==> src/rtl/ir_pkg.sv <==
// Shared NEC IR transmitter definitions: FSM states, unit counts, frame helpers.
// Latency: n/a (types and constants only).
// Backpressure: n/a.
package ir_pkg;

    typedef enum logic [2:0] {
        IDLE,
        LEAD_MARK,
        LEAD_SPACE,
        BIT_MARK,
        BIT_SPACE,
        STOP_MARK
    } ir_state_t;

    // NEC timing, in units of 562.5 us
    localparam int LEAD_MARK_UNITS  = 16;
    localparam int LEAD_SPACE_UNITS = 8;
    localparam int BIT_MARK_UNITS   = 1;
    localparam int BIT_ONE_UNITS    = 3;
    localparam int BIT_ZERO_UNITS   = 1;
    localparam int STOP_MARK_UNITS  = 1;
    localparam int FRAME_UNITS      = 121;
    localparam int NEC_BITS         = 32;

    // Marks are the only states in which the LED is driven
    function automatic logic is_mark(input ir_state_t s);
        return (s == LEAD_MARK) || (s == BIT_MARK) || (s == STOP_MARK);
    endfunction

    // Frame word as sent LSB first: addr, ~addr, cmd, ~cmd
    function automatic logic [31:0] nec_word(input logic [7:0] a, input logic [7:0] c);
        return {~c, c, ~a, a};
    endfunction

endpackage

==> src/rtl/ir_carrier.sv <==
// Mark waveform generator: ~38 kHz square wave (or constant high) while en is set.
// Latency: car follows en/restart by one cycle; first cycle after restart is high.
// Backpressure: none; free-running whenever enabled.
module ir_carrier #(
    parameter int CAR_HALF = 658,
    parameter int MOD_EN   = 1
) (
    input  logic clk,
    input  logic rst,
    input  logic en,
    input  logic restart,
    output logic car
);

    localparam int HW = $clog2(CAR_HALF + 1);
    localparam logic [HW-1:0] HALF_LAST = HW'(CAR_HALF - 1);

    logic [HW-1:0] r_cnt;
    logic          r_car;

    // Phase counter: restart forces a fresh high half-period, en=0 parks the output low
    always_ff @(posedge clk or posedge rst) begin
        if (rst) begin
            r_cnt <= '0;
            r_car <= 1'b0;
        end else if (!en) begin
            r_cnt <= '0;
            r_car <= 1'b0;
        end else if (restart) begin
            r_cnt <= '0;
            r_car <= 1'b1;
        end else if (MOD_EN != 0) begin
            if (r_cnt == HALF_LAST) begin
                r_cnt <= '0;
                r_car <= ~r_car;
            end else begin
                r_cnt <= r_cnt + 1'b1;
            end
        end
    end

    assign car = r_car;

endmodule

==> src/rtl/ir_nec_tx.sv <==
// NEC IR frame transmitter: lead, 32 pulse-distance bits LSB first, stop mark.
// Latency: busy rises the cycle after start; done pulses 121*UNIT_CYC cycles later.
// Backpressure: start is ignored while busy; a start in the done cycle chains frames.
module ir_nec_tx
    import ir_pkg::*;
#(
    parameter int UNIT_CYC   = 28125,
    parameter int CAR_HALF   = 658,
    parameter int CARRIER_EN = 1
) (
    input  logic       CLOCK_50,
    input  logic       rst,
    input  logic       start,
    input  logic [7:0] addr,
    input  logic [7:0] cmd,
    output logic       IRDA_TXD,
    output logic       busy,
    output logic       done
);

    // Unit counter must hold the longest state (lead mark) in cycles
    localparam int CW = $clog2(UNIT_CYC * LEAD_MARK_UNITS);

    localparam logic [CW-1:0] LEAD_MARK_LAST  = CW'(LEAD_MARK_UNITS  * UNIT_CYC - 1);
    localparam logic [CW-1:0] LEAD_SPACE_LAST = CW'(LEAD_SPACE_UNITS * UNIT_CYC - 1);
    localparam logic [CW-1:0] BIT_MARK_LAST   = CW'(BIT_MARK_UNITS   * UNIT_CYC - 1);
    localparam logic [CW-1:0] BIT_ONE_LAST    = CW'(BIT_ONE_UNITS    * UNIT_CYC - 1);
    localparam logic [CW-1:0] BIT_ZERO_LAST   = CW'(BIT_ZERO_UNITS   * UNIT_CYC - 1);
    localparam logic [CW-1:0] STOP_MARK_LAST  = CW'(STOP_MARK_UNITS  * UNIT_CYC - 1);
    localparam logic [5:0]    LAST_BIT        = 6'(NEC_BITS - 1);

    ir_state_t     r_state;
    ir_state_t     w_state_nx;
    logic [CW-1:0] r_cnt;
    logic [CW-1:0] w_cnt_nx;
    logic [CW-1:0] w_space_last;
    logic [31:0]   r_shift;
    logic [31:0]   w_shift_nx;
    logic [5:0]    r_bit;
    logic [5:0]    w_bit_nx;
    logic          r_done;
    logic          w_done_nx;
    logic          w_mark_nx;
    logic          w_car_restart;

    // State, unit counter, shift register and done pulse registers
    always_ff @(posedge CLOCK_50 or posedge rst) begin
        if (rst) begin
            r_state <= IDLE;
            r_cnt   <= '0;
            r_shift <= '0;
            r_bit   <= '0;
            r_done  <= 1'b0;
        end else begin
            r_state <= w_state_nx;
            r_cnt   <= w_cnt_nx;
            r_shift <= w_shift_nx;
            r_bit   <= w_bit_nx;
            r_done  <= w_done_nx;
        end
    end

    // Next-state logic: each state lasts a fixed number of units, counter wraps on every change
    always_comb begin
        w_state_nx   = r_state;
        w_cnt_nx     = r_cnt + 1'b1;
        w_shift_nx   = r_shift;
        w_bit_nx     = r_bit;
        w_done_nx    = 1'b0;
        w_space_last = r_shift[0] ? BIT_ONE_LAST : BIT_ZERO_LAST;
        case (r_state)
            IDLE: begin
                w_cnt_nx = '0;
                if (start) begin
                    w_state_nx = LEAD_MARK;
                    w_shift_nx = nec_word(addr, cmd);
                    w_bit_nx   = '0;
                end
            end
            LEAD_MARK: begin
                if (r_cnt == LEAD_MARK_LAST) begin
                    w_state_nx = LEAD_SPACE;
                    w_cnt_nx   = '0;
                end
            end
            LEAD_SPACE: begin
                if (r_cnt == LEAD_SPACE_LAST) begin
                    w_state_nx = BIT_MARK;
                    w_cnt_nx   = '0;
                end
            end
            BIT_MARK: begin
                if (r_cnt == BIT_MARK_LAST) begin
                    w_state_nx = BIT_SPACE;
                    w_cnt_nx   = '0;
                end
            end
            BIT_SPACE: begin
                if (r_cnt == w_space_last) begin
                    w_cnt_nx   = '0;
                    w_shift_nx = {1'b0, r_shift[31:1]};
                    w_bit_nx   = r_bit + 1'b1;
                    w_state_nx = (r_bit == LAST_BIT) ? STOP_MARK : BIT_MARK;
                end
            end
            STOP_MARK: begin
                if (r_cnt == STOP_MARK_LAST) begin
                    w_state_nx = IDLE;
                    w_cnt_nx   = '0;
                    w_done_nx  = 1'b1;
                end
            end
            default: begin
                w_state_nx = IDLE;
                w_cnt_nx   = '0;
            end
        endcase
    end

    // Carrier is steered one cycle ahead so its registered output lines up with the state
    assign w_mark_nx     = is_mark(w_state_nx);
    assign w_car_restart = w_mark_nx & ~is_mark(r_state);

    ir_carrier #(
        .CAR_HALF (CAR_HALF),
        .MOD_EN   (CARRIER_EN)
    ) u_carrier (
        .clk     (CLOCK_50),
        .rst     (rst),
        .en      (w_mark_nx),
        .restart (w_car_restart),
        .car     (IRDA_TXD)
    );

    assign busy = (r_state != IDLE);
    assign done = r_done;

endmodule

==> config.mk <==
export PLATFORM = ihp-sg13g2
export DESIGN_NAME = ir_nec_tx
export DESIGN_NICKNAME = d
export VERILOG_FILES = /design/src/rtl/ir_pkg.sv /design/src/rtl/ir_carrier.sv /design/src/rtl/ir_nec_tx.sv
export SDC_FILE = /design/constraint.sdc
export NUM_CORES = 1
export LEC_CHECK = 0
export BUFFER_PORTS_ARGS = -buffer_cell sg13g2_buf_2
export CORE_UTILIZATION = 54
export DETAILED_ROUTE_END_ITERATION = 12
export GPL_ROUTABILITY_DRIVEN = 0
export GPL_TIMING_DRIVEN = 0
export PLACE_DENSITY = 0.78
export SETUP_SLACK_MARGIN = 0.1
export SYNTH_ARGS = -nofsm -noshare
export SYNTH_HDL_FRONTEND = slang
export SYNTH_SLANG_ARGS = --single-unit
export TNS_END_PERCENT = 30
==> constraint.sdc <==
create_clock -name CLOCK_50 -period 1.7 [get_ports CLOCK_50]
set_input_delay 0.17 -clock CLOCK_50 [delete_from_list [all_inputs] [get_ports CLOCK_50]]
set_output_delay 0.17 -clock CLOCK_50 [all_outputs]
set_load 0.01 [all_outputs]
Yosys cells after proc, flatten, opt, wreduce, memory -nomap -nowiden:

Cells that the tools add are included.

* bits in registers: 72
* bits of input ports: 19
* output and inout bits: 3
* logic and storage cells: 69

* add/subtract/negate cells: 3
* eq/ne operators: 17
* multiplexer cells: 28
* bitwise operators: 5
* reductions and logical operators: 9

Operator list (number)
* 19-bit 2-to-1 mux: 4
* 19-bit case mux with 4 select lines: 1
* 32-bit 2-to-1 mux: 2
* 32-bit case mux with 2 select lines: 1
* 10-bit 2-to-1 mux: 3
* 3-bit 2-to-1 mux: 7
* 19-bit by 1-bit adder with 19-bit output, second input constant: 1
* 19-bit by 15-bit equality test with 1-bit output, second input constant: 1
* 19-bit by 17-bit equality test with 1-bit output: 1
* 19-bit by 18-bit equality test with 1-bit output, second input constant: 1
* 19-bit equality test, second input constant: 1
* 3-bit case mux with 6 select lines: 1
* 17-bit 2-to-1 mux: 1
* 8-bit NOT: 2
* 6-bit 2-to-1 mux: 2
* 6-bit case mux with 2 select lines: 1
* 10-bit by 1-bit adder with 10-bit output, second input constant: 1
* 10-bit equality test, second input constant: 1
* 3-bit by 2-bit equality test with 1-bit output, second input constant: 3
* 3-bit equality test, second input constant: 3
* 6-bit by 1-bit adder with 6-bit output, second input constant: 1
* 3-bit by 1-bit equality test with 1-bit output, second input constant: 2
* 6-bit by 5-bit equality test with 1-bit output, second input constant: 1
* 1-bit 2-to-1 mux: 5
* other kinds (10): 15

Logic depth before layout (Yosys ltp):

Gate-level depths: netlist of the first run.

* word-level depth: 10
* mapped depth: 9
* gate-level depth less buffers: 6

Modules after synthesis:

Synthesis of the first run repeated with hierarchy kept, for this count alone.

* cell total of the unflattened synthesis: 395
* area total of the unflattened synthesis: 6644.2 µm²

By module, submodules not included
* ir_nec_tx: instances 1, cells an instance 336, area an instance 5620.9 µm², sequential area each 2988.3 µm²
* ir_carrier: instances 1, cells an instance 59, area an instance 1023.3 µm², sequential area each 538.9 µm²

Worst setup path before layout of the first run:

Ideal clock, no wire load.

* kind: register to register
* start point: register r_cnt[2]
* end point: register u_carrier.r_car (netlist: u_carrier.car)
* library setup time: 0.122 ns
* arrival: 1.206 ns
* required time: 1.578 ns
* path slack: 0.372 ns
* cell stages (with the launch flop): 8
* buffers on the path: 1
* period minus slack after synthesis: 1.328 ns
* path through: dfrbpq_1 > nand3_1 > or4_1 > or4_1 > a22oi_1 > buf_4 > a22oi_1 > mux2_1

* longest elaborated chain between the ends: 9
* elaborated cells on any way between the ends: 19
* those cells by class: eq/ne: 8; mux: 8; bitwise: 1; reduce/logical: 2

Ends and longest elaborated chain
* start: declaration: line ir_nec_tx.sv:34 `logic [CW-1:0] r_cnt;`
* start signal: assignment: line ir_nec_tx.sv:56 `r_cnt <= w_cnt_nx;`
* 19-bit by 15-bit equality test with 1-bit output (tied with other cells): line ir_nec_tx.sv:93, ir_nec_tx.sv:107
* 3-bit 2-to-1 mux, on equally long branches
* 3-bit case mux with 6 select lines *: line ir_nec_tx.sv:71 `case (r_state)`
* 3-bit by 1-bit equality test with 1-bit output or 3-bit by 2-bit equality test with 1-bit output (tied branches): line ir_pkg.sv:27 `return (s == LEAD_MARK) || (s == BIT_MARK) || (s == STOP_MARK);`
* 1-bit logical OR: line ir_pkg.sv:27
* 1-bit logical OR *: line ir_pkg.sv:27
* 1-bit bitwise AND: line ir_nec_tx.sv:122 `assign w_car_restart = w_mark_nx & ~is_mark(r_state);`
* 1-bit 2-to-1 mux: line ir_carrier.sv:29 `end else if (restart) begin`
* 1-bit 2-to-1 mux: line ir_carrier.sv:26 `end else if (!en) begin`
* end signal: assignment: line ir_carrier.sv:35 `r_car <= ~r_car;`
* end: declaration: line ir_carrier.sv:19 `logic r_car;`

Every way passes the cells marked *; elsewhere a longest branch is shown, timed or not.
A chain may end at the register's enable or synchronous reset.

Worst setup path in the final report of the first run:

* start point: register r_cnt[9]
* end point: register u_carrier.r_car (netlist: u_carrier.car)

The elaborated chain is that of the path after synthesis.

==> results of run 1 <==
==> per-layer routing <==
layer	up-vias	track usage [%]
Metal1	1581	-
Metal2	1447	21.0
Metal3	146	11.6
Metal4	2	0.436
Metal5	-	0
==> cells by family (layout without fill, tap and decap cells) <==
kind of cell,after synthesis,count (layout),synth area share [%]
AND/OR/NAND/NOR,165,165,22.4
flip-flops,72,72,54.0
AO/OA/AOI/OAI,64,64,11.7
buffers and inverters,58,156,5.58
XOR/XNOR,26,26,5.77
multiplexers,2,2,0.555
==> worst max-delay path, stage by stage (launching register included) <==
cell and delay [ns]:
dfrbpq_1 0.23, nor2b_2 0.08, nand4_1 0.18, nor4_2 0.21, buf_1 0.12, buf_1 0.07
buf_1 0.06, buf_1 0.06, buf_1 0.06, buf_1 0.06, buf_1 0.06, buf_2 0.07
a221oi_1 0.09, a22oi_1 0.12, mux2_1 0.12
==> Yosys cell counts (4+ instances only) <==
library cell   n  area, µm²
dfrbpq_1      72       3530
nor2_1        57        414
inv_1         44        240
a221oi_1      31        450
nand2_1       26        189
and2_1        16        145
o21ai_1       14        127
xor2_1        14        203
nor2b_1       12        109
xnor2_1       12        174
a21oi_1       11       99.8
nand3_1       10       90.7
nand4_1       10        109
a22oi_1        7       75.9
buf_1          7       50.8
nand2b_1       6       54.4
buf_2          5       45.4
or4_1          5       72.6
nor4_1         4       43.5
==> per-stage QoR <==
step                      utilization (%)  hold WS, ns  power (W)  area, µm²
final                                67.7       0.0390    0.00343       7840
after global routing                 67.7       0.0193    0.00352       7840
after CTS                            64.9       0.0196    0.00345       7520
after detailed placement             59.6        0.283    0.00226       6900
after global placement               58.1        0.276    0.00225       6730
after floorplan                         -        0.251    0.00223       6540
==> repair_timing <==
item,CTS,global route
gates cloned,0,0
pin swaps,6,19
hold buffers,2,0
endpoints found under the setup margin,17,35
endpoints found under the hold margin,2,0
setup buffers,14,12
resized for setup,19,31
==> flip-flops by register name, summed over array words and instances, names as in the netlist <==
name             count
r_state              3
r_cnt               19
done                 1
u_carrier.car        1
r_shift             32
u_carrier.r_cnt     10
r_bit                6
==> cell usage in the layout (no fill, tap or decap), types with 3 or more instances in the layout <==
cell and instances:
dfrbpq_1 60, nor2_1 55, inv_1 51, buf_1 42
buf_2 35, a221oi_1 31, nand2_1 26, buf_8 18
and2_1 16, xor2_1 14, o21ai_1 14, xnor2_1 12
dfrbpq_2 12, nor2b_1 11, nand4_1 10, nand3_1 10
a21oi_1 9, a22oi_1 7, nand2b_1 6, or4_1 5
buf_16 5, nor4_1 4, or2_1 3, nand3b_1 3
and3_1 3
==> power breakdown <==
part           internal [W]  total [W]  switching (W)
combinational     0.0000174  0.0000467      0.0000292
clock              0.000723    0.00119       0.000467
sequential          0.00219    0.00219              0
total               0.00294    0.00343       0.000496
==> path summary, 6_finish.rpt <==
path / endpoint / slack (ns) / start / depth (start not counted)
hold reg to reg: r_bit[5] / 0.30 / r_bit[5] / 2
setup / recovery: u_carrier.car / 0.006 / r_cnt[9] / 14
min in group asynchronous: u_carrier.r_cnt[3] / 0.16 / rst / 3
hold / removal: r_shift[2] / 0.04 / addr[2] / 3
setup reg to reg: u_carrier.car / 0.006 / r_cnt[9] / 14
max in group asynchronous: r_cnt[6] / 0.86 / rst / 5
==> cell type report <==
cell class                      instances  share of cell area [%]
Clock buffer                           17                    5.00
Sequential cell                        72                    45.3
Inverter                               44                    3.08
Multi-Input combinational cell        257                    34.1
Timing Repair Buffer                   73                    9.51
Clock inverter                          8                   0.555
Buffer                                 14                    2.52
==> impl_metrics.tcl, run 1 <==
set metrics [dict create \
    wl_metal4_um 823 \
    postRouteAntennaNets 0 \
    finalWorstSetupSlack_ns 0.00562 \
    p_leak_nw 288 \
    finish.net_count 498 \
    worst_clock_skew_ns 0.00588 \
    first_global_vias 3162 \
    hold_viol 0 \
    cp_data_arrival_time_ns 1.92 \
    timing_max_transition_violations_final 0 \
    floorplan.rows 28 \
    tapCellCount 0 \
    drt-total-wl_um 12300 \
    setup_repair_after_global_routing_missed_its_margin "true" \
    syn_area_per_cell_um2 16.9 \
    status "finished with violations" \
    dp_cell_count 432 \
    dr.first_iter.drc_count 236 \
    vdd.ir_drop.worst_mv 11.0 \
    setup.worst_path.start_class "flop" \
    drv.max_cap_violation_count 0 \
    mappedNetlistArea_um2 6540 \
    clock-root-buffer "buf_4" \
    worst_setup_hold_path_clk_slew_ns 0.04 \
    cts.path.max_buffers 2 \
    start_util_pct 56.4 \
    drt-vias-per-instance 6.55 \
    metal2_length_um 6550 \
    placement.io_buffers 21 \
    final-instance-count-excl-fill 485 \
    synthFlopType "dfrbpq_1" \
    area_enclosed_by_the_die_boundary_um2 21000 \
    worstSetupPathType "flop to flop" \
    hold_class "input pin to flop" \
    clock_sink_count 72 \
    multiInputGateArea_um2 2670 \
    drv_fanout 1 \
    route.vias.total 3176 \
    finalSetupViolCount 0 \
    grt_pass1_wl_um 19200 \
    area.sequential_um2 3550 \
    grt_antenna_before_repair 0 \
    period_needed_ns 1.69 \
    dp_hpwl_um 8430 \
    area.growth.synth_to_final_pct 20.0 \
    routed_wire_length_per_instance_um 25.3 \
    track_usage_pct 7.93 \
    antenna_cells_inserted 0 \
    drc_errors 0 \
    synth_warn 1 \
    final_layout_size_suffix_gt1_share_pct 17.1 \
    cp_max_fo 6 \
    clock_latency_ns 0.34 \
    global_route.overflow_total 0 \
    detail_route.first_pass.iterations 5 \
    pin_count 22 \
    cts_made_buffers 17 \
    die_y_um 145 \
    core-area_um2 11600 \
    worst_pin_slew_ns 0.252 \
    powerDensity_nw_per_um2 438 \
    top_signal_layer_used "Metal5" \
    htree_levels 4 \
    end_kind "flop" \
    cts_tree "done" \
    postSynthNetCount 406 \
    worst_ep_required_time_ns 1.92 \
    final_layout_fill_cell_count 529 \
    pre_cts_slack_ns -0.0737 \
    max-slew-margin-rel_pct 90.0 \
    grt_start_max_net_pins 17 \
    violations "fanout limit" \
    synth.yosys.seq_area_share_pct 54.0 \
    synthCells 387 \
    max_freq_mhz 590 \
    yosys.cell_types.count 31 \
    synth-seq-cells 72 \
    wl_metal3_um 4870 \
    final.period_utilization_pct 99.7 \
    die_width_um 145 \
    totalNegativeSetupSlack_ns 0 \
]
Note: power is estimated with default switching activity, not from simulation.
==> run 2: changes to the inputs <==
CORE_ASPECT_RATIO = 1.25   (was default)
==> run 2 against run 1 <==
  * The run still ends with fanout limit unresolved
  * Highest routed layer is now Metal4
  * Total power shrank 0.46%
  * Sequential power about the same
  * Non-clock buffer count is 6 higher
  * Register-to-register slack about the same
  * Clock skew is 0.0018 ns lower
  * Largest power group unchanged
==> impl_metrics.tcl, run 2 (synthesis results as in run 1) <==
set metrics [dict create \
    setup_repair_after_global_routing_missed_its_margin "true" \
    powerDensity_nw_per_um2 440 \
    clock-root-buffer "buf_4" \
    dr.first_iter.drc_count 267 \
    routed_wire_length_per_instance_um 24.3 \
    violations "fanout limit" \
    final.period_utilization_pct 99.6 \
    final_cell_utilization_of_the_core_pct 65.5 \
    cts.path.max_buffers 2 \
    max-slew-margin-rel_pct 90.6 \
    largest_register_ffs 32 \
    drc_errors 0 \
    start_util_pct 55.2 \
    stdcell_area_um2 7760 \
    route.vias.total 3199 \
    final_layout_size_suffix_gt1_share_pct 17.3 \
    period_needed_ns 1.69 \
    drt-vias-per-instance 6.52 \
    die_width_um 133 \
    postRouteAntennaNets 0 \
    dp_hpwl_um 8420 \
    area_enclosed_by_the_die_boundary_um2 21100 \
    setup.worst_path.start_class "flop" \
    area.growth.synth_to_final_pct 18.7 \
    grt_start_max_net_pins 17 \
    final_layout_fill_cell_count 549 \
    final_common_cell "dfrbpq_1" \
    antenna_cells_inserted 0 \
    first_global_vias 3176 \
    worst_clock_skew_ns 0.00411 \
    drv.max_cap_violation_count 0 \
    end_kind "flop" \
    regMostFlops "r_shift" \
    finish.net_count 504 \
    p_leak_nw 311 \
    floorplan.rows 32 \
    hold_class "input pin to flop" \
    cts_made_buffers 17 \
    drv_fanout 1 \
    drt-total-wl_um 11900 \
    cts_tree "done" \
    track_usage_pct 8.23 \
    hold_viol 0 \
    tapCellCount 0 \
    status "finished with violations" \
    place_area_um2 6910 \
    cp_data_arrival_time_ns 1.90 \
    core-area_um2 11800 \
    clock_sink_count 72 \
    worst_pin_slew_ns 0.236 \
    startpoint "r_cnt[8]" \
    cp_max_fo 4 \
    vdd.ir_drop.worst_mv 3.28 \
    r2r-start "r_cnt[8]" \
    finalSetupViolCount 0 \
    clock_latency_ns 0.33 \
    worst_setup_hold_path_clk_slew_ns 0.03 \
    top_regs "r_shift (32), r_cnt (19), u_carrier.r_cnt (10)" \
    worst_ep_required_time_ns 1.91 \
    grt_pass1_wl_um 19200 \
    placement.io_buffers 21 \
    pin_count 22 \
    htree_levels 4 \
    worstSetupPathType "flop to flop" \
    global_route.overflow_total 0 \
    totalNegativeSetupSlack_ns 0 \
    timing_max_transition_violations_final 0 \
    final_cell_mix "dfrbpq_1, nor2_1, buf_1, inv_1" \
    grt_antenna_before_repair 0 \
    max_freq_mhz 590 \
    worst_hold_startpoint "addr[4]" \
    die_y_um 158 \
    detail_route.first_pass.iterations 4 \
]
## run 2: cell count changes in the layout (fill, tap and decap cells not counted), sizes merged
cell  delta
buf      +6
## run 2: worst max-delay path, stage by stage (launching register included)
cell      delay [ns]
dfrbpq_2        0.20
nor2b_2         0.13
nand4_1         0.18
nor4_2          0.18
buf_1           0.11
buf_1           0.07
buf_1           0.07
buf_1           0.07
buf_1           0.06
buf_1           0.06
buf_1           0.06
buf_2           0.07
a221oi_1        0.09
a22oi_1         0.10
mux2_1          0.12
## run 2: routing by layer
layer,wire length [µm],part of all wire [%],vias to the layer above,GRT usage (%)
Metal5,0,0,-,0
Metal1,-,-,1594,-
Metal2,6260,53,1460,22.0
Metal3,4610,39,145,11.6
Metal4,1040,8.8,0,0.867
## run 2: layout make-up
cell class                      count  area, µm²  area share [%]
Multi-Input combinational cell    257       2680            34.5
Clock inverter                      8       43.5           0.561
Sequential cell                    72       3560            45.8
Timing Repair Buffer               79        688            8.87
Buffer                             14        156            2.01
Inverter                           44        241            3.11
Clock buffer                       17        392            5.05
## run 2: worst paths after layout
check                      slack (ns)            end  depth (start not counted)
max in group asynchronous        0.99      r_cnt[16]                          5
min in group asynchronous        0.33     r_state[2]                          4
max reg2reg                     0.006  u_carrier.car                         14
min reg2reg                      0.30       r_cnt[0]                          1
max                             0.006  u_carrier.car                         14
min                              0.04     r_shift[4]                          3
## run 2: report_power, final
| part | total [W] | internal, W | switching (W) |
|---|---|---|---|
| clock | 0.00117 | 0.000722 | 0.000452 |
| sequential | 0.00220 | 0.00220 | 0 |
| combinational | 0.0000461 | 0.0000177 | 0.0000283 |
## run 2: repair_timing
item | CTS | global route
resized for setup | 15 | 27
endpoints found under the hold margin | 2 | 0
pin swaps | 4 | 18
hold buffers | 2 | 0
setup buffers | 13 | 18
setup endpoints to repair | 24 | 38
## run 2: metrics by stage
stage / cells / total power (W) / setup slack [ns] / hold WS [ns]
CTS: 473 / 0.00344 / 0.0840 / 0.0285
floorplan: 387 / 0.00223 / 0.372 / 0.251
global placement: 408 / 0.00225 / 0.198 / 0.280
finish: 491 / 0.00342 / 0.00621 / 0.0448
detailed placement: 433 / 0.00226 / -0.0564 / 0.287
global route: 491 / 0.00351 / -0.0832 / 0.0256
==> run 3: changes to the inputs <==
CORE_ASPECT_RATIO = 2   (was 1.25)
GPL_TIMING_DRIVEN = default   (was 0)
==> run 3 against run 2 <==
  * The flow still finishes with violations (fanout limit)
  * Routed wire length down 1.6%
  * Clock skew up 0.0019 ns
  * Sequential share of layout area down 0.35 points
  * Non-clock buffer count down 31
  * Hold slack worse by 0.012 ns
  * Critical path type unchanged
==> impl_metrics.tcl, run 3 (synthesis results as in run 1) <==
set metrics [dict create \
    status "finished with violations" \
    violations "fanout limit" \
    hold_viol 0 \
    regMostFlops "r_shift" \
    worst_hold_startpoint "cmd[0]" \
    cp_data_arrival_time_ns 1.72 \
    first_global_vias 2943 \
    routed_wire_length_per_instance_um 25.5 \
    postRouteAntennaNets 0 \
    max-slew-margin-rel_pct 89.9 \
    grt_antenna_before_repair 0 \
    die_y_um 191 \
    floorplan.rows 40 \
    final.period_utilization_pct 91.0 \
    worstSetupPathType "flop to flop" \
    powerDensity_nw_per_um2 546 \
    cts-hold-fix-buffers 0 \
    vdd.ir_drop.worst_mv 10.9 \
    clock_latency_ns 0.29 \
    dr.first_iter.drc_count 230 \
    placement.io_buffers 21 \
    area_enclosed_by_the_die_boundary_um2 21500 \
    critical_path.top_delay_family "simple AND/OR/NAND/NOR gates" \
    period_needed_ns 1.55 \
    track_usage_pct 8.08 \
    cts_made_buffers 17 \
    startpoint "r_cnt[0]" \
    p_leak_nw 299 \
    global_route.overflow_total 0 \
    dp_hpwl_um 8940 \
    totalNegativeSetupSlack_ns 0 \
    r2r-start "r_cnt[0]" \
    drv.max_cap_violation_count 0 \
    cp_max_fo 7 \
    final_common_cell "dfrbpq_1" \
    overall_power_after_layout_w 0.00423 \
    cts.path.max_buffers 2 \
    hold_class "input pin to flop" \
    worst_clock_skew_ns 0.00606 \
    finish.net_count 473 \
    tapCellCount 0 \
    drt-total-wl_um 11700 \
    setup_repair_after_global_routing_missed_its_margin "true" \
    crit_chain "nand3_1 > or4_1 > or4_1 > a22oi_1 > buf_2 > buf_1 > a22oi_1 > mux2_1" \
    finalSetupViolCount 0 \
    cell_at_the_slowest_stage_of_the_critical_path "or4_1" \
    drv_fanout 1 \
    route.vias.total 3057 \
    final_layout_size_suffix_gt1_share_pct 11.7 \
    final_layout_fill_cell_count 559 \
    largest_register_ffs 32 \
    antenna_cells_inserted 0 \
    detail_route.first_pass.iterations 5 \
    htree_levels 4 \
    end_kind "flop" \
    worst_pin_slew_ns 0.254 \
    worst_ep_required_time_ns 1.87 \
    grt_start_max_net_pins 17 \
    area.growth.synth_to_final_pct 18.6 \
    max_freq_mhz 646 \
    worst_setup_hold_path_clk_slew_ns 0.03 \
    clock-root-buffer "buf_8" \
    die_width_um 113 \
    core-area_um2 11700 \
    setup.worst_path.start_class "flop" \
    pin_count 22 \
    top_regs "r_shift (32), r_cnt (19), u_carrier.r_cnt (10)" \
    cts_tree "done" \
    worstPathBufferInverterCount 2 \
    final_cell_mix "dfrbpq_1, nor2_1, inv_1, buf_1, a221oi_1" \
    drt-vias-per-instance 6.65 \
    drc_errors 0 \
    crit_path_max_incr_delay_ns 0.28 \
    grt_pass1_wl_um 19100 \
    clock_sink_count 72 \
    timing_max_transition_violations_final 0 \
    start_util_pct 55.9 \
]
==> run 3: cell count changes in the layout (fill, tap and decap cells not counted), moves of 6 or more <==
cell | before | now
buf_8 | 20 | 2
buf_16 | 0 | 16
buf_2 | 31 | 25
dfrbpq_1 | 56 | 72
buf_1 | 52 | 33
dfrbpq_2 | 16 | 0
==> run 3: power by group <==
part            total, W  internal, W  switching (W)
logic          0.0000437    0.0000156      0.0000281
clock network    0.00200      0.00142       0.000576
registers        0.00220      0.00220              0
total            0.00423      0.00363       0.000604
==> run 3: path summary, 6_finish.rpt <==
path / slack (ns) / to / cells past startpoint
worst max register to register: 0.15 / u_carrier.car / 8
worst max-delay path: 0.15 / u_carrier.car / 8
worst min-delay path: 0.03 / r_shift[24] / 2
max in group asynchronous: 0.97 / r_shift[17] / 5
min in group asynchronous: 0.28 / r_shift[4] / 3
worst min register to register: 0.30 / r_shift[23] / 2
==> run 3: layout make-up <==
class	count	area (µm²)	share of cell area (%)
sequential	72	3530	45.5
multi-input combinational	257	2660	34.3
clock buffer	17	749	9.67
timing repair buffer	62	533	6.88
inverter	44	241	3.11
clock inverter	8	43.5	0.562
==> run 3: metrics by stage <==
step                util, %  std cells  hold WS [ns]  instance area (µm²)  worst slack [ns]
floorplan                 -        387         0.251                 6540             0.372
global placement       58.9        426         0.281                 6880            0.0392
detailed placement     58.9        426         0.295                 6880            0.0609
CTS                    65.8        453        0.0139                 7690             0.130
global route           66.4        460        0.0215                 7750            0.0361
finish                 66.4        460        0.0329                 7750             0.153
==> run 3: what timing repair did <==
item                                    4_1_cts  5_1_grt
pin swaps                                     1        3
gates resized for setup                       0        3
setup buffers                                 2        7
endpoints found under the setup margin        2       49
==> run 3: per-layer routing <==
| layer | global-route usage (%) | wire (µm) | up-vias |
|---|---|---|---|
| Metal5 | 0 | 0 | - |
| Metal4 | 0.934 | 911 | 0 |
| Metal3 | 9.40 | 3890 | 123 |
| Metal2 | 23.6 | 6920 | 1402 |
| Metal1 | - | - | 1532 |
